<file path="src/rtl/fifo_rd_drain.sv">
// -----------------------------------------------------------------------------
// fifo_rd_drain
//
// Read-side drain stage for an asynchronous FIFO, r_clk domain. It pops words
// whenever the FIFO is non-empty and there is room downstream. A 2-entry skid
// buffer absorbs the FIFO's one-cycle read latency. Words are presented on a
// valid/ready stream in their original order, at up to one word per cycle.
//
// Handshake: a word moves from the stream port to the consumer in every cycle
// where m_valid and m_ready are both high. While m_valid is high and m_ready is
// low, m_data is held stable. m_valid never depends on m_ready.
//
// Optional feature macro: FIFO_RD_STATS_EN
//   defined   -> pop_count / stall_count are live statistics counters
//   undefined -> both ports are tied to zero and no counter flops exist
//
// Parameters
//   DATASIZE      width of a FIFO word and of the stream data
//
// Ports
//   r_clk         read-domain clock, rising edge
//   r_rst         asynchronous active-low reset
//   r_empty       FIFO empty flag
//   r_en          FIFO pop request (one word per high cycle)
//   r_data        FIFO read data, valid the cycle after r_en
//   flush         synchronous discard of buffered and in-flight words
//   m_valid       stream word available
//   m_ready       consumer accepts
//   m_data        stream data (head of the skid buffer)
//   busy          buffer non-empty or a read in flight
//   pop_count     words popped (wraps)
//   stall_count   cycles with m_valid && !m_ready (saturates)
//   dbg_occ       skid-buffer occupancy state (EMPTY/ONE/TWO)
//   dbg_inflight  registered copy of the previous cycle's r_en
// -----------------------------------------------------------------------------
module fifo_rd_drain #(
    parameter int DATASIZE = 8
) (
    input  logic                r_clk,
    input  logic                r_rst,
    input  logic                r_empty,
    output logic                r_en,
    input  logic [DATASIZE-1:0] r_data,
    input  logic                flush,
    output logic                m_valid,
    input  logic                m_ready,
    output logic [DATASIZE-1:0] m_data,
    output logic                busy,
    output logic [15:0]         pop_count,
    output logic [15:0]         stall_count,
    output logic [1:0]          dbg_occ,
    output logic                dbg_inflight
);

    typedef enum logic [1:0] {
        EMPTY = 2'd0,
        ONE   = 2'd1,
        TWO   = 2'd2
    } occ_e;

    occ_e                state_q, state_d;
    logic                inflight_q, inflight_d;
    // head_q is always the oldest word and drives m_data directly.
    logic [DATASIZE-1:0] head_q, head_d;
    logic [DATASIZE-1:0] tail_q, tail_d;

    logic xfer;
    logic cap;
    logic room;

    // -------------------------------------------------------------------------
    // Stream outputs and pop request
    // -------------------------------------------------------------------------
    always_comb begin
        m_valid = (state_q != EMPTY) && !flush;
        xfer    = m_valid && m_ready;
        // A word returned during a flush cycle is dropped, not captured.
        cap     = inflight_q && !flush;
        // room means occ + inflight < 2.
        room    = (state_q == EMPTY) || ((state_q == ONE) && !inflight_q);
        // When a transfer frees a slot this cycle, a pop can still issue, so a
        // full buffer keeps streaming at one word per cycle. r_rst gates the pop
        // so that no word leaves the FIFO while this stage is held in reset.
        r_en    = r_rst && !r_empty && !flush && (room || xfer);
        busy    = (state_q != EMPTY) || inflight_q;
        m_data  = head_q;
    end

    // -------------------------------------------------------------------------
    // Skid-buffer next state
    // -------------------------------------------------------------------------
    always_comb begin
        state_d    = state_q;
        head_d     = head_q;
        tail_d     = tail_q;
        inflight_d = r_en;

        if (flush) begin
            state_d = EMPTY;
        end else begin
            case (state_q)
                EMPTY: begin
                    if (cap) begin
                        head_d  = r_data;
                        state_d = ONE;
                    end
                end
                ONE: begin
                    case ({cap, xfer})
                        2'b11: head_d = r_data;      // replace the departing head
                        2'b01: state_d = EMPTY;
                        2'b10: begin
                            tail_d  = r_data;
                            state_d = TWO;
                        end
                        default: ;
                    endcase
                end
                TWO: begin
                    // TWO with a capture but no transfer cannot happen: the pop
                    // is suppressed once occ + inflight reaches 2.
                    if (xfer) begin
                        head_d = tail_q;
                        if (cap) begin
                            tail_d = r_data;
                        end else begin
                            state_d = ONE;
                        end
                    end
                end
                default: state_d = EMPTY;
            endcase
        end
    end

    always_ff @(posedge r_clk or negedge r_rst) begin
        if (!r_rst) begin
            state_q    <= EMPTY;
            inflight_q <= 1'b0;
            head_q     <= '0;
            tail_q     <= '0;
        end else begin
            state_q    <= state_d;
            inflight_q <= inflight_d;
            head_q     <= head_d;
            tail_q     <= tail_d;
        end
    end

    assign dbg_occ      = state_q;
    assign dbg_inflight = inflight_q;

    // -------------------------------------------------------------------------
    // Statistics counters (cleared by reset only; flush leaves them alone)
    // -------------------------------------------------------------------------
`ifdef FIFO_RD_STATS_EN
    logic [15:0] pop_cnt_q, pop_cnt_d;
    logic [15:0] stall_cnt_q, stall_cnt_d;

    always_comb begin
        pop_cnt_d   = pop_cnt_q;
        stall_cnt_d = stall_cnt_q;
        if (r_en) begin
            pop_cnt_d = pop_cnt_q + 16'd1;
        end
        if (m_valid && !m_ready && (stall_cnt_q != 16'hFFFF)) begin
            stall_cnt_d = stall_cnt_q + 16'd1;
        end
    end

    always_ff @(posedge r_clk or negedge r_rst) begin
        if (!r_rst) begin
            pop_cnt_q   <= 16'h0000;
            stall_cnt_q <= 16'h0000;
        end else begin
            pop_cnt_q   <= pop_cnt_d;
            stall_cnt_q <= stall_cnt_d;
        end
    end

    assign pop_count   = pop_cnt_q;
    assign stall_count = stall_cnt_q;
`else
    assign pop_count   = 16'h0000;
    assign stall_count = 16'h0000;
`endif

endmodule

</file>
<file path="config.mk">
export PLATFORM = asap7
export DESIGN_NAME = fifo_rd_drain
export DESIGN_NICKNAME = d
export VERILOG_FILES = /design/src/rtl/fifo_rd_drain.sv
export SDC_FILE = /design/constraint.sdc
export NUM_CORES = 1
export LEC_CHECK = 0
export BUFFER_PORTS_ARGS = -buffer_cell BUFx2_ASAP7_75t_R
export CORE_ASPECT_RATIO = 0.75
export CORE_UTILIZATION = 50
export CORNER = WC
export CTS_BUF_LIST = BUFx8_ASAP7_75t_R
export CTS_CLUSTER_DIAMETER = 25
export CTS_CLUSTER_SIZE = 20
export DETAILED_ROUTE_END_ITERATION = 7
export PLACE_DENSITY = 0.86
export SLEW_MARGIN = 25
export SYNTH_ARGS = -nofsm -noshare
export SYNTH_HDL_FRONTEND = slang
export SYNTH_SLANG_ARGS = --single-unit
</file>
<file path="constraint.sdc">
# times in ps, capacitances in fF
create_clock -name r_clk -period 480 [get_ports r_clk]
set_input_delay 48 -clock r_clk [delete_from_list [all_inputs] [get_ports r_clk]]
set_output_delay 48 -clock r_clk [all_outputs]
set_load 3 [all_outputs]
</file>
Word level (Yosys, flattened, before mapping)
Index checks and enable logic that the tools add are counted.
- bits in registers: 19
- bits in latches: 0
- RAM bits: 0
- memory bits (read-only): 0
- bits of input ports: 13
- output and inout port bits: 46
- memories kept: 0
- add/sub/neg operators: 0
- $mul: 0
- divide/modulo/power cells: 0
- magnitude comparators: 0
- equal/unequal tests: 14
- shift operators: 0
- muxes and demuxes: 13
- bitwise gates (word level): 1
- reductions and logical operators: 20
- operator list (operator ; count):
    $mux W8 ; 5
    $pmux W8 S3 ; 1
    $pmux W8 S2 ; 1
    $reduce_and A5 Y1 ; 2
    $ne A3 B3 Y1 const B ; 3
    $mux W2 ; 4
    $logic_and A1 B1 Y1 ; 7
    $eq A2 B2 Y1 const B ; 3
    $ne A2 B2 Y1 const B ; 3
    $pmux W2 S3 ; 1
    $eq A2 B1 Y1 const B ; 2
    $ne A2 B1 Y1 const B ; 2
    $ne A4 B2 Y1 const B ; 1
    $pmux W2 S2 ; 1
    $reduce_and A4 Y1 ; 1
    $reduce_bool A2 Y1 ; 2
    $logic_not A1 Y1 ; 3
    $logic_or A1 B1 Y1 ; 3
    $reduce_bool A3 Y1 ; 1
    $logic_not A2 Y1 ; 1
    $not A1 Y1 ; 1

Logic depth before layout (Yosys ltp)
Gate-level depths: netlist of run 1.
- word-level depth: 7
- gate-level depth with buffers: 6

Least setup slack after synthesis of run 1
No wires, ideal clock.
- kind: flip-flop to flip-flop
- start: reg state_q[0], in the netlist dbg_occ[0]
- end: reg head_q[0], in the netlist m_data[0]
- setup time: 34.5 ps
- data arrival time: 319.4 ps
- slack: 126.0 ps
- stages on the path, launching flop included: 6
- buffers on the path: 1
- clock period less this slack: 354.0 ps
- path through: DFFASRHQNx1 > NOR2x1 > OR3x1 > BUFx2 > AOI21x1 > OA21x2
- longest elaborated chain between the ends: 6
- elaborated cells between the ends (all ways): 13
- those cells by class: eq/ne (6); mux (1); reduce/logical (6)
- ends and longest elaborated chain (what ; line ; text):
    start, declared ; 61 ; occ_e state_q, state_d;
    start signal, assigned ; 143 ; state_q <= state_d;
    $reduce_bool A2 Y1 ; 75 ; m_valid = (state_q != EMPTY) && !flush;
    $logic_and A1 B1 Y1 ; 75 ;
    $logic_and A1 B1 Y1 ; 76 ; xfer = m_valid && m_ready;
    $eq A2 B2 Y1 ; 109 ; case ({cap, xfer})
    $ne A2 B1 Y1 (no line) ; -- ;
    $reduce_and A5 Y1 (no line) ; -- ;
    end signal, assigned ; 140 ; head_q <= '0;
    end signal, assigned ; 145 ; head_q <= head_d;
    end, declared ; 64 ; logic [DATASIZE-1:0] head_q, head_d;
Parallel ways exist; a longest one is shown, timed or not.
A chain may end at the register's enable or synchronous reset.

Worst setup path after layout of run 1
- start: reg state_q[1], in the netlist dbg_occ[1]
- end: out r_en
- longest elaborated chain between the ends: 5
- elaborated cells between the ends (all ways): 9
- those cells by class: eq/ne (1); reduce/logical (8)
- ends and longest elaborated chain (what ; line ; text):
    $eq A2 B1 Y1 or $reduce_bool A2 Y1 (tied branches) ; 80, 75 ;
    $logic_and A1 B1 Y1 (on tied branches) ; 80, 75 ;
    $logic_or A1 B1 Y1 or $logic_and A1 B1 Y1 (tied branches) ; 80, 76 ;
    $logic_or A1 B1 Y1 (*) ; 84 ; r_en = r_rst && !r_empty && !flush && (room || xfer);
    $logic_and A1 B1 Y1 (*) ; 84 ;
    end, declared ; 42 ; output logic r_en,
Mark *: on every way between the ends. The rest lies on a longest branch, timed or not.

==> results.toml, run 1 <==
[timing]
fin_setup_tns_ps = 0
rsz0062_at_grt = "no"
slew_headroom_pct = 50.11
min_period_ps = 418.4
fmax_ghz = 2.390
fin_skew_ps = 2.156
drv_slew = 0
fin_crit_sh_pct = 87.16
fin_ws_ps = 61.63
hold_viol_final = 0
worst_slew_pin_slew_ps = 159.7
setup_viol = 0

[synth]
synthCells = 151
syn_area_um2 = 19.45
syn_area_per_cell_um2 = 0.1288
yosys_warnings = 1
ys_ff_latch = 19
ys_types = 19
synth_seq_area_share_pct = 37.03

[critical_path]
path_class = "reg2out"
start_kind = "flop"
crit_fanout = 12
crit_arrival_ps = 370
endpoint_kind = "primary output"
reg2reg_from = "dbg_occ[0]"
worstRegToRegCells = 4
critPathRequiredTime_ps = 432
regToRegEndpoint = "tail_q[5]"
r2r_slack_ps = 77

[clock_tree]
numClockSinks = 19
clk_pin_slew_ps = 22
cts_buffers = 3
cts_tree = "done"
cts_setup_buffers = 0
h-tree-depth = 1
cts_buffer_depth = 2
insertion_delay_ps = 63
cts_root_buf = "BUFx8"
cts_resized = 0
cts_hold_buf = 0

[cells_and_area]
drive_above_1_share_pct = 32.81
diodes = 0
nNetsFinal = 206
area_growth_syn_to_layout_pct = 13.94
final_util_pct = 60.61

[routing]
initialDrtViolationCount = 57
vias_per_cell = 5.809
wire_per_inst_um = 1.596
wirelength_um = 367
vias = 1336
route.antenna.remaining_nets = 0
drc = 0
dr.pass1.iters = 3

[pwr]
power.share.sequential_pct = 39.9
p_sw_share_pct = 32.73
clkPwrFrac_pct = 28.8
comb_power_share_pct = 31.3
internal-power_uw = 67.54
leakagePower_nw = 198.1
p_sw_uw = 32.95
vdd_drop_max_mv = 1.355
p_per_area_nw_per_um2 = 4543

[die]
core_um2 = 36.57
fp.dieW_um = 9.201
fp.dieArea_um2 = 68.10
rows = 19
io_pins = 59
start_util_pct = 53.19
die_h_um = 7.401

[grt]
grt_pass1_wl_um = 588
grt_use_total_pct = 6.885
grt-ovfl-total = 0
grt_max_degree = 21
grt_pass1_vias = 1305

[place]
gp_congestion = 0.5052
portBuffers = 26
dpl.hpwl_um = 286.7
place_ws_ps = 79.58

[worst_hold_path]
hold_class = "in2async"

[outcome]
outcome = "finished, final reports clean"

[job]
drv_cap = 0
[layer usage]
layer	vias to the layer above	GRT usage (%)	routed length [µm]
M1	503	-	-
M2	688	15.71	149
M3	108	11.77	145
M4	37	3.542	39
M5	0	3.114	33
M6	0	0	0
M7	-	0	0
[worst max path at each step]
stage | end | slack, ps | start | cells after the start
global placement | tail_q[1] | 83 | dbg_occ[0] | 4
detailed placement | m_data[1] | 80 | dbg_occ[0] | 5
global route | r_en | 54 | dbg_occ[1] | 4
finish | r_en | 62 | dbg_occ[1] | 4
CTS | r_en | 62 | dbg_occ[1] | 4
floorplan | m_data[0] | 126 | dbg_occ[0] | 5
[state kept, by name, summed over array words and instances (netlist names)]
register and cells:
m_data 8, tail_q 8, dbg_occ 2, dbg_inflight 1
[final cells by class]
cell class	instances	area [µm²]
flip-flops and latches	19	7.203
inverters	21	0.9331
well taps	38	1.108
clock buffers	3	0.5249
fillers	230	14.41
repair buffers	31	2.274
clock inverters	1	0.05832
tie cells	51	2.231
multi-input cells	66	7.829
[cell usage after synthesis (all sizes together)]
| library cell | instances | share of area (%) |
|---|---|---|
| DFFASRHQN | 19 | 37 |
| OR2 | 1 | 0.45 |
| INV | 21 | 4.8 |
| TIEHI | 1 | 0.22 |
| NOR2 | 2 | 0.90 |
| OR3 | 11 | 4.9 |
| AO221 | 8 | 6.0 |
| TIELO | 1 | 0.22 |
| OA211 | 1 | 0.60 |
| AO21 | 10 | 4.5 |
| NAND2 | 2 | 0.90 |
| AO211 | 8 | 9.6 |
| AOI21 | 5 | 3.0 |
| BUF | 43 | 17 |
| OA21 | 17 | 8.9 |
| AND3 | 1 | 0.45 |
[critical path: stages, from the launching register on]
cell         delay (ps)
DFFASRHQNx1         111
BUFx2                66
OA21x2               39
OA211x2              51
BUFx2                40
[placed cells by master (no fill, tap or decap), types with 3 or more instances in the layout]
master | Yosys | layout
AOI21x1 | 5 | 5
OA21x2 | 17 | 17
AO21x1 | 10 | 10
BUFx2 | 41 | 30
OR3x1 | 11 | 11
BUFx8 | 0 | 3
TIEHIx1 | 1 | 19
AO211x2 | 8 | 8
AO221x1 | 8 | 8
INVx1 | 20 | 20
TIELOx1 | 1 | 32
DFFASRHQNx1 | 19 | 19
[kinds of logic after synthesis]
| group | synth area share (%) |
|---|---|
| AOI/OAI and AO/OA | 32.61 |
| buffers and inverters | 22.26 |
| and+or+nand+nor | 7.646 |
| DFF | 37.03 |
| other | 0.4498 |
[power by group through the flow]
stage | combinational, mW | sequential [mW] | clock [mW]
final | 0.0315 | 0.0402 | 0.0290
after floorplan | 0.0267 | 0.0405 | 0
after CTS | 0.0315 | 0.0402 | 0.0296
after detailed placement | 0.0315 | 0.0408 | 0
after global placement | 0.0313 | 0.0407 | 0
after global routing | 0.0331 | 0.0404 | 0.0309
[metrics by stage]
| step | hold WS (ps) | cell area, µm² | total power, mW | std cells |
|---|---|---|---|---|
| after floorplan | 19.75 | 21.59 | 0.06723 | 200 |
| after global placement | 75.53 | 21.58 | 0.07194 | 226 |
| after detailed placement | 75.84 | 21.58 | 0.07229 | 226 |
| after CTS | 3.445 | 22.16 | 0.1013 | 230 |
| after global routing | 4.112 | 22.16 | 0.1044 | 230 |
| final | 1.640 | 22.16 | 0.1007 | 230 |
(Power assumes the default switching activity.)
==> inputs of run 2 (changes only) <==
clock period = 535 ps   (was 480 ps; I/O delays follow)
==> run 2 against run 1 <==
Against the previous run: final cell count unchanged; clock power down 9.7%; first-iteration DRC count down 51%; sequential cell count unchanged; worst setup slack better by 42 ps; worst hold slack better by 6.4 ps; critical path depth up 1; routed wire length up 0.54%; register-to-register slack better by 27 ps; die area unchanged; combinational power down 10%; critical path type is now reg2reg; critical endpoint is now tail_q[6]; highest routed layer unchanged.
==> results.toml, run 2 (synthesis gave the netlist of run 1 again) <==
[outcome]
outcome = "finished, final reports clean"

[clock_tree]
clk_pin_slew_ps = 22
cts_tree = "done"
cts_buffers = 3
cts_buffer_depth = 2
cts_resized = 0
cts_setup_buffers = 0
insertion_delay_ps = 63
h-tree-depth = 1
cts_hold_buf = 0
numClockSinks = 19
cts_root_buf = "BUFx8"

[timing]
fin_skew_ps = 2.039
fin_ws_ps = 103.2
timing.hold.ws_ps = 8.059
fin_setup_tns_ps = 0
slew_headroom_pct = 41.06
drv_slew = 0
fmax_ghz = 2.316
fin_crit_sh_pct = 80.71
hold_viol_final = 0
rsz0062_at_grt = "no"
min_period_ps = 431.8
worst_slew_pin_slew_ps = 188.6
setup_viol = 0

[pwr]
clkPwrFrac_pct = 29.0
internal-power_uw = 60.59
power.share.sequential_pct = 39.7
vdd_drop_max_mv = 1.367
comb_power_share_pct = 31.3
finalPower_uw = 90.51
leakagePower_nw = 197.4
p_sw_uw = 29.72
p_sw_share_pct = 32.84
p_per_area_nw_per_um2 = 4087

[critical_path]
path_cells = "BUFx2, NOR2x1, NAND2x1, AOI21x1, OA21x2"
reg2reg_from = "dbg_occ[0]"
worstRegToRegCells = 5
critPathRequiredTime_ps = 591
crit_family = "compound AO/OA/AOI/OAI gates"
path_class = "reg2reg"
cp_slowest_cell = "DFFASRHQNx1"
regToRegEndpoint = "tail_q[6]"
start_kind = "flop"
critPathBufInv = 1
endpoint_kind = "flop"
slowest_delay_ps = 93
crit_arrival_ps = 488
crit_fanout = 13
crit_cells = 5
r2r_slack_ps = 103

[place]
placed_cells = 226
gp_congestion = 0.4942
portBuffers = 26
place_ws_ps = 107.5
dpl.hpwl_um = 289.4
placed_area_um2 = 21.56

[die]
core_um2 = 36.57
fp.dieArea_um2 = 68.10
die_h_um = 7.401
start_util_pct = 53.19
io_pins = 59
fp.dieW_um = 9.201
rows = 19

[cells_and_area]
diodes = 0
layout_common_cells = "TIELOx1, BUFx2, INVx1, DFFASRHQNx1, TIEHIx1"
layout_commonest_cell = "TIELOx1"
nNetsFinal = 206
fin_area_um2 = 22.15
final_util_pct = 60.57
instances_no_fill = 230
drive_above_1_share_pct = 32.81
area_growth_syn_to_layout_pct = 13.87

[grt]
grt_max_degree = 21
grt_util_m4_pct = 3.306
grt-ovfl-total = 0
grt_pass1_vias = 1374
grt_busiest_layer = "M2"
grt_pass1_wl_um = 586
use_m3_pct = 12.87
grt_use_total_pct = 6.819
grt_use_m2_pct = 14.52

[routing]
wirelength_um = 369
vias = 1332
dr.pass1.iters = 3
drc = 0
wire_per_inst_um = 1.604
route.antenna.remaining_nets = 0
initialDrtViolationCount = 28
vias_per_cell = 5.791

[job]
drv_cap = 0

[worst_hold_path]
hold_class = "in2async"
## run 2: cell types whose count changed in the layout (fill, tap and decap cells not counted)
cell | before | now
BUFx2 | 30 | 31
BUFx3 | 1 | 0
## run 2: worst register-to-register path: stages (launching register included)
cell and delay, ps:
DFFASRHQNx1 93, BUFx2 65, NOR2x1 42, NAND2x1 87
AOI21x1 82, OA21x2 57
## run 2: layout make-up
type | count | area [µm²]
flip-flops and latches | 19 | 7.203
well taps | 38 | 1.108
fillers | 233 | 14.42
repair buffers | 31 | 2.260
tie cells | 51 | 2.231
inverters | 21 | 0.9331
clock buffers | 3 | 0.5249
clock inverters | 1 | 0.05832
multi-input cells | 66 | 7.829
## run 2: power by group through the flow
stage / sequential, mW / clock, mW / combinational [mW]
after global routing: 0.0362 / 0.0275 / 0.0298
after CTS: 0.0361 / 0.0263 / 0.0284
after floorplan: 0.0364 / 0 / 0.0240
after detailed placement: 0.0366 / 0 / 0.0283
final: 0.0360 / 0.0262 / 0.0283
after global placement: 0.0364 / 0 / 0.0280
## run 2: worst max-delay path by stage
stage / start / endpoint
finish: dbg_occ[0] / tail_q[6]
global route: dbg_occ[0] / tail_q[3]
CTS: dbg_occ[0] / tail_q[3]
detailed placement: dbg_occ[0] / tail_q[1]
global placement: dbg_occ[0] / tail_q[1]
floorplan: dbg_occ[0] / m_data[0]
## run 2: layer usage
| layer | share of wire (%) | wire length, µm | vias up |
|---|---|---|---|
| M7 | 0 | 0 | - |
| M6 | 0 | 0 | 0 |
| M5 | 9.2 | 34 | 0 |
| M4 | 9.2 | 34 | 35 |
| M3 | 41 | 153 | 104 |
| M2 | 40 | 147 | 690 |
| M1 | - | - | 503 |
==> inputs of run 3 (changes only) <==
clock period = 405 ps   (was 535 ps; I/O delays follow)
==> run 3 against run 2 <==
Against the previous run: sequential cell count unchanged; sequential power increased by 32%; die area unchanged; critical endpoint is now r_en; largest power group unchanged; highest routed layer unchanged.
==> results.toml, run 3 (synthesis gave the netlist of run 1 again) <==
[cells_and_area]
layout_commonest_cell = "BUFx2"
diodes = 0
nNetsFinal = 215
layout_common_cells = "BUFx2, TIELOx1, INVx1, DFFASRHQNx1, TIEHIx1"
area_growth_syn_to_layout_pct = 17.39
fin_area_um2 = 22.83
drive_above_1_share_pct = 35.82

[routing]
vias_per_cell = 5.883
vias = 1406
route.antenna.remaining_nets = 0
wirelength_um = 357
dr.pass1.iters = 2
dr_wl_m4_um = 43
wl_m3_um = 140
wire_per_inst_um = 1.494
drc = 0
initialDrtViolationCount = 48
wl_m2_um = 142

[place]
portBuffers = 26
dpl.hpwl_um = 283.5
placed_area_um2 = 21.87
gp_congestion = 0.5031

[die]
io_pins = 59
start_util_pct = 53.19
fp.dieW_um = 9.201
rows = 19
fp.dieArea_um2 = 68.10
core_um2 = 36.57
die_h_um = 7.401

[clock_tree]
cts_tree = "done"
cts_buffers = 3
clk_pin_slew_ps = 22
h-tree-depth = 1
cts_resized = 0
numClockSinks = 19
insertion_delay_ps = 63
cts_root_buf = "BUFx8"
cts_buffer_depth = 2

[worst_hold_path]
min_from = "flush"
worstHoldPathCells = 2
min_to = "dbg_occ[0]"
hold_class = "in2reg"

[grt]
grt_pass1_vias = 1308
grt_use_total_pct = 6.743
grt_pass1_wl_um = 572
grt_max_degree = 20
grt-ovfl-total = 0

[critical_path]
reg2reg_from = "dbg_occ[0]"
path_class = "reg2out"
r2r_slack_ps = 16
worstRegToRegCells = 6
endpoint_kind = "primary output"
crit_arrival_ps = 353
start_kind = "flop"
crit_fanout = 7
regToRegEndpoint = "m_data[7]"
critPathRequiredTime_ps = 365

[timing]
hold_viol_final = 0
fmax_ghz = 2.540
fin_setup_tns_ps = 0
rsz0062_at_grt = "no"
fin_skew_ps = 2.685
min_period_ps = 393.8
worst_slew_pin_slew_ps = 125.3
fin_crit_sh_pct = 97.22
slew_headroom_pct = 60.84
setup_viol = 0
drv_slew = 0

[pwr]
p_per_area_nw_per_um2 = 5214
vdd_drop_max_mv = 1.835
leakagePower_nw = 211.5

[outcome]
outcome = "finished, final reports clean"

[job]
drv_cap = 0
## run 3: cell count changes in the layout (fill, tap and decap cells not counted), sizes merged
cell	change
BUF	+9
## run 3: critical path, cell delays in order, from the launching register on
cell and delay, ps:
DFFASRHQNx1 111, BUFx2 57, OA21x2 33, OA211x2 50, BUFx2 39
## run 3: power breakdown
group          switching (mW)  leakage [nW]  total, mW  internal [mW]
Sequential            0.00208          44.4     0.0474         0.0452
Clock                  0.0137          10.6     0.0339         0.0202
Combinational          0.0227           157     0.0378         0.0150
Total                  0.0384           212      0.119         0.0804
## run 3: repair_timing
action,in CTS,in global routing
setup buffers,2,3
hold buffers,0,0
pin swaps,0,0
endpoints found under the setup margin,1,1
gates cloned,0,0
## run 3: final cells by class
| cell class | instances | area, µm² |
|---|---|---|
| tie | 51 | 2.231 |
| timing repair buffer | 40 | 2.945 |
| clock buffer | 3 | 0.5249 |
| fill | 217 | 13.73 |
| multi-input combinational | 66 | 7.829 |
| tap | 38 | 1.108 |
| inverter | 21 | 0.9331 |
| clock inverter | 1 | 0.05832 |
| sequential | 19 | 7.203 |
## run 3: routing by layer
metal	up-vias	global-route usage [%]	part of all wire (%)
M1	521	-	-
M2	730	16.18	40
M3	120	11.07	39
M4	35	3.188	12
M5	0	2.979	8.7
M6	0	0	0
M7	-	0	0
## run 3: worst max-delay path by stage
stage / start / to / slack (ps) / depth (start not counted)
finish: dbg_occ[1] / r_en / 11 / 4
detailed placement: dbg_occ[0] / m_data[7] / 16 / 5
floorplan: dbg_occ[0] / m_data[0] / 51 / 5
CTS: dbg_occ[1] / r_en / 4 / 4
global placement: dbg_occ[0] / m_data[7] / 23 / 5
global route: dbg_occ[0] / m_data[0] / 2 / 6
## run 3: per-stage QoR
step | util (%) | instances | power (mW) | hold slack (ps) | setup slack (ps)
final | 62.44 | 239 | 0.1190 | 21.38 | 11.24
after global routing | 62.44 | 239 | 0.1231 | 25.31 | 2.192
after CTS | 61.84 | 236 | 0.1196 | 21.30 | 4.320
after detailed placement | 59.81 | 230 | 0.08563 | 91.22 | 15.85
after global placement | 59.81 | 230 | 0.08524 | 89.97 | 22.93
after floorplan | - | 200 | 0.07964 | 12.25 | 51.04
